This run uses the IHP SG13G2 PDK with a modified .lib file. The gates' delay, capacitance and power values were changed, so the results differ from those of the original IHP SG13G2. The other PDK files (.lef, .gds, wire RC) are unchanged.

==> config.mk <==
export PLATFORM = ihp-sg13g2
export DESIGN_NAME = pipe_addsub_seg
export DESIGN_NICKNAME = d
export VERILOG_FILES = /design/src/rtl/pipe_addsub_seg.sv
export SDC_FILE = /design/constraint.sdc
export NUM_CORES = 1
export LEC_CHECK = 0
export BUFFER_PORTS_ARGS = -buffer_cell sg13g2_buf_2
export CELL_PAD_IN_SITES_DETAIL_PLACEMENT = 1
export CELL_PAD_IN_SITES_GLOBAL_PLACEMENT = 1
export CORE_MARGIN = 25
export CORE_UTILIZATION = 42
export DETAILED_ROUTE_END_ITERATION = 8
export LIB_FILES = /design/modified/sg13g2_stdcell_typ_1p20V_25C.lib
export PLACE_DENSITY = 0.83
export SLEW_MARGIN = 20
export SYNTH_ARGS = -nofsm -noshare
export SYNTH_HDL_FRONTEND = slang
export SYNTH_SLANG_ARGS = --single-unit
==> constraint.sdc <==
create_clock -name CLK_in -period 1.2 [get_ports CLK_in]
set_clock_uncertainty 0.1 [all_clocks]
set_input_delay 0.12 -clock CLK_in [delete_from_list [all_inputs] [get_ports CLK_in]]
set_output_delay 0.12 -clock CLK_in [all_outputs]
set_load 0.02 [all_outputs]
==> src/rtl/pipe_addsub_seg.sv <==
// rtl/pipe_addsub_seg.sv - segmented pipelined add/sub with carry/borrow-in and valid/ready streaming.
// One register stage per SEG_W-bit carry segment; the whole pipe stalls together when the output is blocked.
module pipe_addsub_seg #(
  parameter int WIDTH = 16,
  parameter int SEG_W = 4
) (
  input  logic             CLK_in,
  input  logic             RST_in,
  input  logic [WIDTH-1:0] A_in,
  input  logic [WIDTH-1:0] B_in,
  input  logic             Cin_in,
  input  logic             Sub_in,
  input  logic             Valid_in,
  output logic             Ready_out,
  output logic [WIDTH:0]   Sum_out,
  output logic             Ovf_out,
  output logic             Valid_out,
  input  logic             Ready_in
);

  localparam int NSEG = WIDTH / SEG_W;
  localparam int LAST = NSEG - 1;

  generate
    if (WIDTH % SEG_W != 0) begin : g_width_check
      $error("pipe_addsub_seg: WIDTH must be an integer multiple of SEG_W");
    end
  endgenerate

  // Per-stage state: operand skew copies, partial result, segment carry-out, valid.
  logic [WIDTH-1:0] a_q [NSEG];
  logic [WIDTH-1:0] b_q [NSEG];
  logic [WIDTH-1:0] r_q [NSEG];
  logic             c_q [NSEG];
  logic             v_q [NSEG];

  logic [SEG_W:0]   seg_sum [NSEG];
  logic [WIDTH-1:0] b_eff;
  logic             cin_eff;
  logic             en;
  logic             take;

  // Subtraction is folded in at the input so later stages only ever add.
  assign b_eff   = Sub_in ? ~B_in : B_in;
  assign cin_eff = Sub_in ? ~Cin_in : Cin_in;

  assign en        = Ready_in || !v_q[LAST];
  assign Ready_out = en;
  assign take      = Valid_in && en;

  always_comb begin
    for (int k = 0; k < NSEG; k++) begin
      seg_sum[k] = '0;
    end
    seg_sum[0] = {1'b0, A_in[SEG_W-1:0]} + {1'b0, b_eff[SEG_W-1:0]}
               + (SEG_W+1)'(cin_eff);
    for (int k = 1; k < NSEG; k++) begin
      seg_sum[k] = {1'b0, a_q[k-1][k*SEG_W +: SEG_W]}
                 + {1'b0, b_q[k-1][k*SEG_W +: SEG_W]}
                 + (SEG_W+1)'(c_q[k-1]);
    end
  end

  // Data registers load only behind a valid beat, so the output holds its last result across bubbles.
  always_ff @(posedge CLK_in) begin
    if (RST_in) begin
      for (int k = 0; k < NSEG; k++) begin
        v_q[k] <= 1'b0;
        c_q[k] <= 1'b0;
        a_q[k] <= '0;
        b_q[k] <= '0;
        r_q[k] <= '0;
      end
    end else if (en) begin
      v_q[0] <= take;
      if (take) begin
        a_q[0] <= A_in;
        b_q[0] <= b_eff;
        r_q[0] <= WIDTH'(seg_sum[0][SEG_W-1:0]);
        c_q[0] <= seg_sum[0][SEG_W];
      end
      for (int k = 1; k < NSEG; k++) begin
        v_q[k] <= v_q[k-1];
        if (v_q[k-1]) begin
          a_q[k] <= a_q[k-1];
          b_q[k] <= b_q[k-1];
          c_q[k] <= seg_sum[k][SEG_W];
          r_q[k] <= r_q[k-1];
          r_q[k][k*SEG_W +: SEG_W] <= seg_sum[k][SEG_W-1:0];
        end
      end
    end
  end

  assign Valid_out = v_q[LAST];
  assign Sum_out   = {c_q[LAST], r_q[LAST]};
  assign Ovf_out   = (a_q[LAST][WIDTH-1] == b_q[LAST][WIDTH-1])
                  && (r_q[LAST][WIDTH-1] != a_q[LAST][WIDTH-1]);

endmodule

==> ihp-sg13g2_excerpts/config.mk <==
# Excerpt of ihp-sg13g2/config.mk
# The design's config.mk overrides what is set with ?=.
export DONT_USE_CELLS += \
sg13g2_lgcp_1 \
sg13g2_sighold \
sg13g2_slgcp_1 \
sg13g2_dfrbp_2
export IO_PLACER_V ?= Metal2
export IO_PLACER_H ?= Metal3
export CORE_MARGIN ?= 17.5
export PLACE_DENSITY ?= 0.65
export MIN_ROUTING_LAYER    ?= Metal2
export MAX_ROUTING_LAYER    ?= Metal5
==> ihp-sg13g2_excerpts/tech.lef <==
# Excerpt of ihp-sg13g2/lef/sg13g2_tech.lef
LAYER Metal2
  TYPE ROUTING ;
  DIRECTION VERTICAL ;
  PITCH 0.48 ;
  WIDTH 0.20 ;
END Metal2
LAYER Metal3
  TYPE ROUTING ;
  DIRECTION HORIZONTAL ;
  PITCH 0.42 ;
  WIDTH 0.20 ;
END Metal3
LAYER Metal4
  TYPE ROUTING ;
  DIRECTION VERTICAL ;
  PITCH 0.48 ;
  WIDTH 0.20 ;
END Metal4
LAYER Metal5
  TYPE ROUTING ;
  DIRECTION HORIZONTAL ;
  PITCH 0.42 ;
  WIDTH 0.20 ;
END Metal5
# Excerpt of ihp-sg13g2/lef/sg13g2_stdcell.lef
SITE CoreSite
  CLASS CORE ;
  SIZE 0.48 BY 3.78 ;
END CoreSite
==> ihp-sg13g2_excerpts/setRC.tcl <==
# Excerpt of ihp-sg13g2/setRC.tcl
# Resistance in kohm and capacitance in pF, per um of wire. Final timing uses extracted values instead.
set_layer_rc -layer Metal2 -resistance 2.53519E-03 -capacitance 1.69121E-04
set_layer_rc -layer Metal3 -resistance 1.54329E-03 -capacitance 1.82832E-04
set_layer_rc -layer Metal4 -resistance 6.31424E-04 -capacitance 1.66454E-04
set_layer_rc -layer Metal5 -resistance 6.84051E-04 -capacitance 8.57431E-05
set_wire_rc -signal -resistance 2.07259E-03 -capacitance 1.73072E-04
set_wire_rc -clock -resistance 2.48603E-03 -capacitance 1.44812E-04
==> ihp-sg13g2_excerpts/modified/cells.lib <==
/* modified .lib (not the original values) */
/* An excerpt, not the whole library; the values are the modified ones that the flow read. It holds,
   for a selection of cell families, the type with the most instances after synthesis of the first
   run. Some cells of the worst setup path after layout of the first run are included. Some of that
   path's arcs have their delay table, with only the index points near the path's slews and loads.
   Of an arc's conditions, only those that set its delay on the path are kept. Further tables are
   examples, with their first few index points only. Everything else is left out. */
/* /design/modified/sg13g2_stdcell_typ_1p20V_25C.lib (modified) */
library (sg13g2_stdcell_typ_1p20V_25C) {
  delay_model : table_lookup;
  capacitive_load_unit (1,pf);
  leakage_power_unit : "1pW";
  time_unit : "1ns";
  voltage_unit : "1V";
  input_threshold_pct_fall : 50;
  input_threshold_pct_rise : 50;
  nom_voltage : 1.2;
  output_threshold_pct_fall : 50;
  output_threshold_pct_rise : 50;
  slew_lower_threshold_pct_fall : 20;
  slew_lower_threshold_pct_rise : 20;
  slew_upper_threshold_pct_fall : 80;
  slew_upper_threshold_pct_rise : 80;
  power_lut_template (POWER_7x7ds1) {
    variable_1 : input_transition_time;
    variable_2 : total_output_net_capacitance;
  }
  lu_table_template (TIMING_DELAY_7x7ds1) {
    variable_1 : input_net_transition;
    variable_2 : total_output_net_capacitance;
  }
  power_lut_template (passive_POWER_7x1ds1) {
    variable_1 : input_transition_time;
  }
  cell (sg13g2_a22oi_1) {
    area : 10.8486;
    cell_leakage_power : 240.236;
    pin (Y) {
      direction : "output";
      function : "!((A1*A2)+(B1*B2))";
      max_capacitance : 0.3;
      timing () {
        related_pin : "B2";
        timing_sense : negative_unate;
        timing_type : combinational;
        when : "(A1 * !A2)";
        cell_rise (TIMING_DELAY_7x7ds1) {
          index_1 ("0.0186, 0.0966");
          index_2 ("0.001, 0.0234, 0.039");
          values ( \
            "0.048388, 0.179479, 0.268625", \
            "0.0759511, 0.214486, 0.303978" \
          );
        }
      }
    }
    pin (A1) {
      direction : "input";
      capacitance : 0.00366226;
    }
    pin (A2) {
      direction : "input";
      capacitance : 0.00365291;
    }
    pin (B1) {
      direction : "input";
      capacitance : 0.00358469;
    }
    pin (B2) {
      direction : "input";
      capacitance : 0.00355816;
    }
  }
  cell (sg13g2_and2_1) {
    area : 9.072;
    cell_leakage_power : 183.021;
    pin (X) {
      direction : "output";
      function : "(A*B)";
      max_capacitance : 0.3;
    }
    pin (A) {
      direction : "input";
      capacitance : 0.00216118;
    }
    pin (B) {
      direction : "input";
      capacitance : 0.0021557;
    }
  }
  cell (sg13g2_and2_2) {
    area : 10.8864;
    pin (X) {
      direction : "output";
      function : "(A*B)";
      max_capacitance : 0.6;
      timing () {
        related_pin : "B";
        timing_sense : positive_unate;
        timing_type : combinational;
        cell_fall (TIMING_DELAY_7x7ds1) {
          index_1 ("0.0186, 0.0966");
          index_2 ("0.001, 0.0468");
          values ( \
            "0.0916313, 0.17118", \
            "0.1404, 0.221016" \
          );
        }
      }
    }
    pin (A) {
      direction : "input";
      capacitance : 0.00215784;
    }
    pin (B) {
      direction : "input";
      capacitance : 0.00217024;
    }
  }
  cell (sg13g2_buf_1) {
    area : 7.2576;
    pin (X) {
      direction : "output";
      function : "A";
      max_capacitance : 0.3;
      timing () {
        related_pin : "A";
        timing_sense : positive_unate;
        timing_type : combinational;
        cell_fall (TIMING_DELAY_7x7ds1) {
          index_1 ("0.0186, 0.0966");
          index_2 ("0.001, 0.0234, 0.039");
          values ( \
            "0.0663999, 0.135943, 0.179895", \
            "0.107706, 0.179091, 0.223127" \
          );
        }
      }
    }
    pin (A) {
      direction : "input";
      capacitance : 0.00276134;
    }
  }
  cell (sg13g2_buf_2) {
    area : 9.072;
    cell_leakage_power : 344.935;
    pin (X) {
      direction : "output";
      function : "A";
      max_capacitance : 0.6;
    }
    pin (A) {
      direction : "input";
      capacitance : 0.0031955;
    }
  }
  cell (sg13g2_dfrbpq_1) {
    area : 48.9888;
    cell_leakage_power : 1097.61;
    pin (Q) {
      direction : "output";
      function : "IQ";
      max_capacitance : 0.3;
    }
    pin (CLK) {
      direction : "input";
      capacitance : 0.00315744;
      internal_power () {
        rise_power (passive_POWER_7x1ds1) {
          index_1 ("0.0186, 0.0966, 0.174");
          values ( \
            "0.017233, 0.0166304, 0.0166716" \
          );
        }
      }
    }
    pin (D) {
      direction : "input";
      capacitance : 0.00161837;
    }
    pin (RESET_B) {
      direction : "input";
      capacitance : 0.00579879;
    }
    ff (IQ,IQN) {
      clear : "RESET_B'";
      clocked_on : "CLK";
      next_state : "D";
    }
  }
  cell (sg13g2_dfrbpq_2) {
    area : 50.8032;
    pin (Q) {
      direction : "output";
      function : "IQ";
      max_capacitance : 0.6;
      timing () {
        related_pin : "CLK";
        timing_sense : non_unate;
        timing_type : rising_edge;
        cell_rise (TIMING_DELAY_7x7ds1) {
          index_1 ("0.0186, 0.0966, 0.174");
          index_2 ("0.001, 0.0468");
          values ( \
            "0.172503, 0.246422", \
            "0.211179, 0.285089", \
            "0.237636, 0.31153" \
          );
        }
      }
    }
    pin (CLK) {
      direction : "input";
      capacitance : 0.00316813;
    }
    pin (D) {
      direction : "input";
      capacitance : 0.00162254;
    }
    pin (RESET_B) {
      direction : "input";
      capacitance : 0.00584902;
    }
    ff (IQ,IQN) {
      clear : "RESET_B'";
      clocked_on : "CLK";
      next_state : "D";
    }
  }
  cell (sg13g2_inv_1) {
    area : 5.4432;
    cell_leakage_power : 114.036;
    pin (Y) {
      direction : "output";
      function : "!(A)";
      max_capacitance : 0.3;
    }
    pin (A) {
      direction : "input";
      capacitance : 0.00358431;
    }
  }
  cell (sg13g2_inv_2) {
    area : 7.2576;
    pin (Y) {
      direction : "output";
      function : "!(A)";
      max_capacitance : 0.6;
      timing () {
        related_pin : "A";
        timing_sense : negative_unate;
        timing_type : combinational;
        cell_fall (TIMING_DELAY_7x7ds1) {
          index_1 ("0.0186, 0.0966, 0.174");
          index_2 ("0.001, 0.0468, 0.078");
          values ( \
            "0.0269924, 0.1118, 0.165603", \
            "0.0533802, 0.182908, 0.241862", \
            "0.067021, 0.235856, 0.305155" \
          );
        }
      }
    }
    pin (A) {
      direction : "input";
      capacitance : 0.0070936;
    }
  }
  cell (sg13g2_nand2_1) {
    area : 7.2576;
    cell_leakage_power : 112.931;
    pin (Y) {
      direction : "output";
      function : "!(A*B)";
      max_capacitance : 0.3;
      timing () {
        related_pin : "A";
        timing_sense : negative_unate;
        timing_type : combinational;
        cell_rise (TIMING_DELAY_7x7ds1) {
          index_1 ("0.0186, 0.0966");
          index_2 ("0.001, 0.0234");
          values ( \
            "0.0209006, 0.0799115", \
            "0.0402092, 0.119152" \
          );
        }
      }
      internal_power () {
        related_pin : "B";
        rise_power (POWER_7x7ds1) {
          index_1 ("0.0186, 0.0966");
          index_2 ("0.001, 0.0234");
          values ( \
            "0.00276214, 0.00297105", \
            "0.00254612, 0.00277829" \
          );
        }
      }
    }
    pin (A) {
      direction : "input";
      capacitance : 0.00357855;
    }
    pin (B) {
      direction : "input";
      capacitance : 0.00369287;
    }
  }
  cell (sg13g2_nor2b_2) {
    area : 12.7008;
    pin (Y) {
      direction : "output";
      function : "!(A+!B_N)";
      max_capacitance : 0.6;
      timing () {
        related_pin : "B_N";
        timing_sense : positive_unate;
        timing_type : combinational;
        cell_rise (TIMING_DELAY_7x7ds1) {
          index_1 ("0.0186, 0.0966");
          index_2 ("0.001, 0.0468");
          values ( \
            "0.0714871, 0.194724", \
            "0.106091, 0.229436" \
          );
        }
      }
    }
    pin (A) {
      direction : "input";
      capacitance : 0.00697613;
    }
    pin (B_N) {
      direction : "input";
      capacitance : 0.00329698;
    }
  }
  cell (sg13g2_nor3_1) {
    area : 9.072;
    cell_leakage_power : 111.248;
    pin (Y) {
      direction : "output";
      function : "!(A+B+C)";
      max_capacitance : 0.3;
    }
    pin (A) {
      direction : "input";
      capacitance : 0.00370351;
    }
    pin (B) {
      direction : "input";
      capacitance : 0.00371738;
    }
    pin (C) {
      direction : "input";
      capacitance : 0.00356547;
    }
  }
  cell (sg13g2_o21ai_1) {
    area : 9.072;
    cell_leakage_power : 153.234;
    pin (Y) {
      direction : "output";
      function : "!((A1+A2)*B1)";
      max_capacitance : 0.3;
      timing () {
        related_pin : "A1";
        timing_sense : negative_unate;
        timing_type : combinational;
        cell_rise (TIMING_DELAY_7x7ds1) {
          index_1 ("0.0186, 0.0966, 0.174");
          index_2 ("0.001, 0.0234, 0.039");
          values ( \
            "0.0802098, 0.268352, 0.397181", \
            "0.114418, 0.307238, 0.436406", \
            "0.136661, 0.340518, 0.470159" \
          );
        }
      }
      internal_power () {
        related_pin : "B1";
        rise_power (POWER_7x7ds1) {
          index_1 ("0.0186, 0.0966, 0.174");
          index_2 ("0.001, 0.0234");
          values ( \
            "0.0021922, 0.00285698", \
            "0.00199367, 0.00255146", \
            "0.00218561, 0.00236421" \
          );
        }
      }
    }
    pin (A1) {
      direction : "input";
      capacitance : 0.00357384;
    }
    pin (A2) {
      direction : "input";
      capacitance : 0.00354104;
    }
    pin (B1) {
      direction : "input";
      capacitance : 0.00340221;
    }
  }
  cell (sg13g2_tiehi) {
    area : 7.2576;
    cell_leakage_power : 68.518;
    pin (L_HI) {
      direction : "output";
      function : "1";
    }
  }
  cell (sg13g2_xnor2_1) {
    area : 14.5152;
    cell_leakage_power : 282.412;
    pin (Y) {
      direction : "output";
      function : "!(A^B)";
      max_capacitance : 0.3;
      timing () {
        related_pin : "A";
        timing_sense : non_unate;
        timing_type : combinational;
        cell_rise (TIMING_DELAY_7x7ds1) {
          index_1 ("0.0186, 0.0966, 0.174");
          index_2 ("0.001, 0.0234, 0.039");
          values ( \
            "0.0587478, 0.201328, 0.298455", \
            "0.0884928, 0.23607, 0.333589", \
            "0.106971, 0.266076, 0.364438" \
          );
        }
      }
    }
    pin (A) {
      direction : "input";
      capacitance : 0.00590288;
    }
    pin (B) {
      direction : "input";
      capacitance : 0.00534273;
    }
  }
}
Results with the modified .lib:
Cells and area after synthesis of the first run, for the excerpt's cell types
{"cell": "nand2_1", "count": 128, "total_area_um2": 929.0}
{"cell": "dfrbpq_1", "count": 98, "total_area_um2": 4800.9}
{"cell": "o21ai_1", "count": 92, "total_area_um2": 834.6}
{"cell": "xnor2_1", "count": 33, "total_area_um2": 479.0}
{"cell": "inv_1", "count": 21, "total_area_um2": 114.3}
{"cell": "buf_2", "count": 20, "total_area_um2": 181.4}
{"cell": "a22oi_1", "count": 16, "total_area_um2": 173.6}
{"cell": "buf_1", "count": 11, "total_area_um2": 79.8}
{"cell": "nor3_1", "count": 9, "total_area_um2": 81.6}
{"cell": "and2_1", "count": 6, "total_area_um2": 54.4}
{"cell": "inv_2", "count": 2, "total_area_um2": 14.5}
{"cell": "nor2b_2", "count": 1, "total_area_um2": 12.7}
{"cell": "tiehi", "count": 1, "total_area_um2": 7.3}
{"cell": "types not in the excerpt (14)", "count": 78, "total_area_um2": 840.1}
{"cell": "total", "count": 516, "total_area_um2": 8603.3}

Cell delays on the worst setup path of the routed design of the first run
With extracted wires. A load is pins plus wire; the timer also models wire resistance, so a delay can differ from the table's value at that load.
{"block": "layout_launch", "kind": "register to register", "launch_clk_at_ns": 0.4302}
{"cell": "dfrbpq_2", "pins": "CLK -> Q", "edges": "rise -> rise", "wire_delay_in_ns": 0.0000, "input_transition_ns": 0.0419, "output_load_pF": 0.0074, "cell_delay_ns": 0.1944, "t_out_ns": 0.6245}
{"cell": "nor2b_2", "pins": "B_N -> Y", "edges": "rise -> rise", "wire_delay_in_ns": 0.0000, "input_transition_ns": 0.0312, "output_load_pF": 0.0314, "cell_delay_ns": 0.1585, "t_out_ns": 0.7831}
{"cell": "nor2_2", "pins": "A -> Y", "edges": "rise -> fall", "wire_delay_in_ns": 0.0005, "input_transition_ns": 0.1305, "output_load_pF": 0.0215, "cell_delay_ns": 0.0909, "t_out_ns": 0.8745}
{"cell": "buf_1", "pins": "A -> X", "edges": "fall -> fall", "wire_delay_in_ns": 0.0002, "input_transition_ns": 0.0611, "output_load_pF": 0.0119, "cell_delay_ns": 0.1230, "t_out_ns": 0.9976}
{"cell": "and2_2", "pins": "B -> X", "edges": "fall -> fall", "wire_delay_in_ns": 0.0002, "input_transition_ns": 0.0580, "output_load_pF": 0.0447, "cell_delay_ns": 0.1917, "t_out_ns": 1.1895}
{"cell": "buf_8", "pins": "A -> X", "edges": "fall -> fall", "wire_delay_in_ns": 0.0010, "input_transition_ns": 0.1034, "output_load_pF": 0.0398, "cell_delay_ns": 0.1464, "t_out_ns": 1.3369}
{"cell": "a22oi_1", "pins": "B2 -> Y", "edges": "fall -> rise", "wire_delay_in_ns": 0.0004, "input_transition_ns": 0.0404, "output_load_pF": 0.0161, "cell_delay_ns": 0.1457, "t_out_ns": 1.4831}
{"cell": "inv_2", "pins": "A -> Y", "edges": "rise -> fall", "wire_delay_in_ns": 0.0004, "input_transition_ns": 0.1653, "output_load_pF": 0.0134, "cell_delay_ns": 0.1099, "t_out_ns": 1.5934}
{"block": "layout_path_end", "arrival_ns": 1.5937, "required_ns": 1.3993, "slack_ns": -0.1944}

Results with the modified .lib:
==> metrics.csv, run 1 <==
metric,value,unit
hold slack final,25.1,ps
Critical Path Start,v_q[3]$_DFFE_PP_,
row count,37,
RSZ-0062 raised after global routing,true,
Taps Inserted,0,
sequential cell area fraction in the yosys report,55.8,%
total track usage,7.85,%
clock tree buffer depth,2,
DR WL Metal4,754,µm
CTS tree,built,
Worst-Skew Late Latency,430,ps
Crit Path Max Fanout,6,
chip width,193,µm
Placer Congestion,0.502,
status,"complete, but fails checks",
Iter 0 DRT Violations,301,
synth unique cells,27,
DR pass1 iterations,4,
slowest cell on the critical path,dfrbpq_2,
vias in the first global route,4674,
Final setup viols,90,
Peak VDD IR,89.6,mV
share of layout cells above drive strength 1,27.3,%
fillcell total,1285,
Setup TNS,-8540,ps
DRC,0,
Area after DPL,0.0103,mm²
via count,4466,
most numerous cell in the Yosys netlist,nand2_1,
period utilisation layout,116,%
count of final hold-check violations,0,
Avg Synthesized Cell Area,16.7,µm²
wire per inst,27.0,µm
root buf cell,buf_8,
Hold WC Path Type,in -> reg,
WS Path Type,reg -> reg,
power density over the cells,1030,mW/mm²
Final #Nets,823,
layout overhead on the synthesized area,44.5,%
failing checks,"max-fanout violations, negative setup slack",
"CTS clk-pin slew, worst paths",50,ps
CP cell instances,nor2b_2 -> nor2_2 -> buf_1 -> and2_2 -> buf_8 -> a22oi_1 -> inv_2,
"Buf+Inv Stages, Crit Path",3,
Ports,58,
vias per cell,5.60,
Worst-Margin Slew,302,ps
largest net degree at the start of global routing,17,
post-detail-place hpwl,13000,µm
Slowest Stage Delay on Critical Path,190,ps
WL final,21600,µm
max_cap viols,0,
Core Box Area,0.0199,mm²
design area,0.0124,mm²
fin worst setup slack,-194,ps
hold path startpoint,Cin_in,
fin crit period,1390,ps
PortBufs,57,
RR Startpoint,v_q[3]$_DFFE_PP_,
first-pass GRT wire length,32800,µm
top cell type's share of synthesized area,55.8,%
cts bufs inserted,17,
Metal3 wire length,8410,µm
ANT nets after route,0,
htree depth,4,
die area,0.0373,mm²
Final Core Density,62.4,%
CP Data Required Time,1400,ps
max-fanout violation count,1,
Synth Cell Area,0.00860,mm²
fin. max-slew vios,0,
most frequent cells after synthesis,"nand2_1, dfrbpq_1, o21ai_1",
initial antenna violation count,0,
Startpoint Class,flip-flop,
Die Ht,193,µm
total grt overflow,0,
diode count,0,
Yosys top cell by area,dfrbpq_1,
TritonCTS Sinks,98,
ys flop type,dfrbpq_1,
WP data arrival,1590,ps
number of synthesized register bits,98,
Metal2 WL,12400,µm
warnings from Yosys,1,
Starting Density,43.2,%
synthesized instance count,516,
slew margin rel.,88.0,%
Top delay family on crit path,simple AND/OR/NAND/NOR gates,
Pleak,675,nW
crit path capture type,flip-flop,
Fmax,717,MHz
top post-synthesis cells by area,"dfrbpq_1, nand2_1, o21ai_1",
## per-layer routing
metal   share of wire (%)  vias up  global-route usage, %
Metal2                 58     2093                   22.0
Metal1                  -     2257                      -
Metal3                 39      116                   10.7
Metal5                  0        -                      0
Metal4                3.5        0                      0
## stage by stage
stage | setup WS (ps) | total power, W | std cells
finish | -194 | 0.0128 | 798
CTS | -120 | 0.0128 | 789
global placement | -62.2 | 0.00776 | 713
detailed placement | -163 | 0.00779 | 713
floorplan | -17.4 | 0.00759 | 613
global route | -296 | 0.0131 | 798
## kinds of logic (layout without fill, tap and decap cells)
| kind of cell | Yosys count | in the layout | share of synthesized area, % |
|---|---|---|---|
| other | 1 | 98 | 0.0844 |
| AOI/OAI and AO/OA | 136 | 136 | 15.5 |
| buffers and inverters | 57 | 242 | 5.15 |
| xor gates and xnor gates | 41 | 41 | 6.92 |
| and+or+nand+nor | 183 | 183 | 16.6 |
| DFF | 98 | 98 | 55.8 |
## repair_timing
action                                 CTS  global route
resized for setup                       82            35
hold buffers                            31             0
setup endpoints to repair               89            99
setup buffers                           13            13
pin swaps                               38            43
endpoints found under the hold margin   31             0
## cells in the final DEF (no fill, tap or decap), drive strengths merged, types with 9 or more instances in the layout
| cell | synthesis | final |
|---|---|---|
| o21ai | 92 | 92 |
| a22oi | 16 | 16 |
| tiehi | 1 | 98 |
| nor3 | 9 | 9 |
| nand2 | 128 | 128 |
| dfrbpq | 98 | 98 |
| xnor2 | 33 | 33 |
| buf | 34 | 188 |
| a21oi | 16 | 16 |
| nand3 | 17 | 17 |
| inv | 23 | 23 |
| dlygate4sd3 | 0 | 31 |
## where the power goes
group	switching, W	total (W)	internal, W
clock network	0.00119	0.00487	0.00367
registers	0.0000728	0.00717	0.00710
logic	0.000337	0.000786	0.000449
## tightest hold or removal path, stage by stage
cell and delay, ps:
buf_2 100, buf_2 130, xnor2_1 100, o21ai_1 70
## worst paths after layout
| path | endpoint | slack [ps] | cells past startpoint |
|---|---|---|---|
| worst max-delay path | a_q[0][10]$_SDFFCE_PN0P_ | -190 | 7 |
| worst min-delay path | r_q[0][0]$_SDFFCE_PN0P_ | 30 | 4 |
| worst max register to register | a_q[0][10]$_SDFFCE_PN0P_ | -190 | 7 |
| worst min register to register | r_q[2][3]$_SDFFCE_PN0P_ | 200 | 2 |
## flip-flops by register name, summed over array words and instances, names as in the netlist
name,flops
a_q,25
b_q,25
c_q,4
r_q,40
v_q,4
## final cells by class
type,count,area [µm²],share of cell area [%]
clock buffer,32,884,7.11
inverter,23,136,1.09
multi-input combinational,360,3590,28.9
sequential,98,4820,38.8
tie,98,711,5.72
timing repair buffer,187,2300,18.5
(Power assumes the default switching activity.)
==> run 2: changes to the inputs <==
--- a/constraint.sdc
+++ b/constraint.sdc
@@ -3,3 +3,3 @@
 set_input_delay 0.12 -clock CLK_in [delete_from_list [all_inputs] [get_ports CLK_in]]
 set_output_delay 0.12 -clock CLK_in [all_outputs]
-set_load 0.02 [all_outputs]
+set_load 0.01 [all_outputs]
Results with the modified .lib:
==> run 2 against run 1 <==
  * The run still ends with max-fanout violations, negative setup slack unresolved
  * Combinational power up 12%
  * Routed wire length is 9.3% higher
  * Clock-buffer cell count stayed put
  * Design area grew 4.8%
  * Worst hold slack improved by 43 ps
  * Core utilization up 3.0 points
  * Register-to-register slack worse by 60 ps
  * Via count grew 2.4%
  * Flip-flop and latch count stayed put
  * Highest routed layer is now Metal5
==> metrics.csv, run 2 (synthesis results as in run 1) <==
metric,value,unit
Final Core Density,65.4,%
max reg flops,40,
period utilisation layout,121,%
first-pass GRT wire length,33900,µm
largest registers,"r_q (40), a_q (25), b_q (25)",
Taps Inserted,0,
vias per cell,5.64,
slew margin rel.,87.7,%
CP Data Required Time,1400,ps
fin. max-slew vios,0,
max-fanout violation count,1,
largest net degree at the start of global routing,17,
Gate power share,6.9,%
Setup TNS,-9830,ps
Iter 0 DRT Violations,236,
Fmax,687,MHz
Critical Path Start,c_q[0][0]$_SDFFCE_PN0P_,
CP cell instances,o21ai_1 -> a21o_1 -> a21oi_2 -> o21ai_1 -> buf_1 -> a221oi_1,
flop2flop setup slack,-260,ps
cell mode on critical path,o21ai_1,
layout overhead on the synthesized area,51.5,%
"CTS clk-pin slew, worst paths",40,ps
cts bufs inserted,17,
max_cap viols,0,
Slowest Stage Delay on Critical Path,270,ps
post-detail-place hpwl,13500,µm
Starting Density,43.2,%
fin crit period,1460,ps
hold path startpoint,Ready_in,
initial antenna violation count,0,
WHS Path Cells,5,
crit path capture type,flip-flop,
overall power,0.0129,W
WP data arrival,1650,ps
Pleak,666,nW
DRC,0,
vias in the first global route,4777,
WL final,23600,µm
largest register by flop count,r_q,
Ports,58,
total track usage,8.17,%
Internal,0.0113,W
most frequent cells in the layout,"tiehi, o21ai_1, dfrbpq_1",
Final #Nets,836,
ANT nets after route,0,
Worst R2R End,c_q[0][1]$_SDFFCE_PN0P_,
root buf cell,buf_8,
Core Box Area,0.0199,mm²
row count,37,
Hold WC Path Type,in -> reg,
power density over the cells,990,mW/mm²
RR Startpoint,c_q[0][0]$_SDFFCE_PN0P_,
Sequential Power Share,55.6,%
Die Ht,193,µm
Final setup viols,89,
WS Path Type,reg -> reg,
PortBufs,57,
Hold Path End,v_q[2]$_SDFFCE_PN0P_,
share of layout cells above drive strength 1,27.3,%
clock tree buffer depth,2,
diode count,0,
Placer Congestion,0.514,
clock power share,37.5,%
via count,4575,
RSZ-0062 raised after global routing,true,
Peak VDD IR,10.5,mV
"commonest non-fill, non-tap cell in the layout",tiehi,
Worst-Skew Late Latency,430,ps
TritonCTS Sinks,98,
chip width,193,µm
Worst-Margin Slew,307,ps
Psw,0.00161,W
fin worst setup slack,-255,ps
die area,0.0373,mm²
count of final hold-check violations,0,
wire per inst,29.1,µm
slowest cell on the critical path,o21ai_1,
R2R cell count,6,
failing checks,"max-fanout violations, negative setup slack",
CTS tree,built,
Sw Ratio,12.4,%
Crit Path Max Fanout,3,
htree depth,4,
DR pass1 iterations,5,
total grt overflow,0,
status,"complete, but fails checks",
Startpoint Class,flip-flop,
-- run 2: cell types whose count changed in the layout (fill, tap and decap cells not counted), sizes merged --
cell	delta
buf	+14
dlygate4sd3	-1
-- run 2: worst max path at each step --
stage               slack, ps                       end
floorplan                 -30  b_q[0][10]$_SDFFCE_PN0P_
detailed placement       -120   c_q[0][2]$_SDFFCE_PN0P_
finish                   -260   c_q[0][1]$_SDFFCE_PN0P_
global placement          -20   c_q[0][2]$_SDFFCE_PN0P_
CTS                      -140                 Ready_out
global route             -330   a_q[0][4]$_SDFFCE_PN0P_
-- run 2: power by group through the flow --
stage | logic (W) | registers [W] | clock network (W)
after floorplan | 0.000338 | 0.00723 | 0
after global placement | 0.000534 | 0.00723 | 0
after detailed placement | 0.000555 | 0.00724 | 0
after CTS | 0.000768 | 0.00716 | 0.00487
after global routing | 0.000938 | 0.00717 | 0.00504
final | 0.000884 | 0.00717 | 0.00484
-- run 2: worst max-delay path: cells and delay by family, from the launching register on --
| kind | cells | cell delay [ps] |
|---|---|---|
| AOI/OAI and AO/OA | 5 | 850 |
| buffers and inverters | 1 | 180 |
| DFF | 1 | 200 |
-- run 2: repair_timing --
action,in CTS,in global routing
resized for setup,80,52
pin swaps,58,47
setup endpoints to repair,80,96
setup buffers,24,13
cloned,0,0
hold buffers,30,0
endpoints found under the hold margin,30,0
-- run 2: per-layer routing --
layer	wire, µm	share of wire (%)	vias to the layer above	track usage (%)
Metal5	3	0.013	-	0
Metal4	1310	5.5	2	0.592
Metal3	8400	36	145	10.7
Metal2	13900	59	2141	22.8
Metal1	-	-	2287	-
-- run 2: area by class of cell --
cell class              instances  area (µm²)
tie cells                      98         711
fillers                      1230        6910
inverters                      23         134
flip-flops and latches         98        4820
multi-input cells             360        3580
repair buffers                200        2900
clock buffers                  32         884
-- run 2: per-stage QoR --
step	area, µm²	worst slack (ps)	std cells	hold slack (ps)
CTS	12600	-141	809	-25.0
finish	13000	-255	811	68.0
floorplan	9320	-29.2	613	125
detailed placement	10400	-121	724	193
global placement	10400	-23.1	724	189
global route	13000	-329	811	21.2
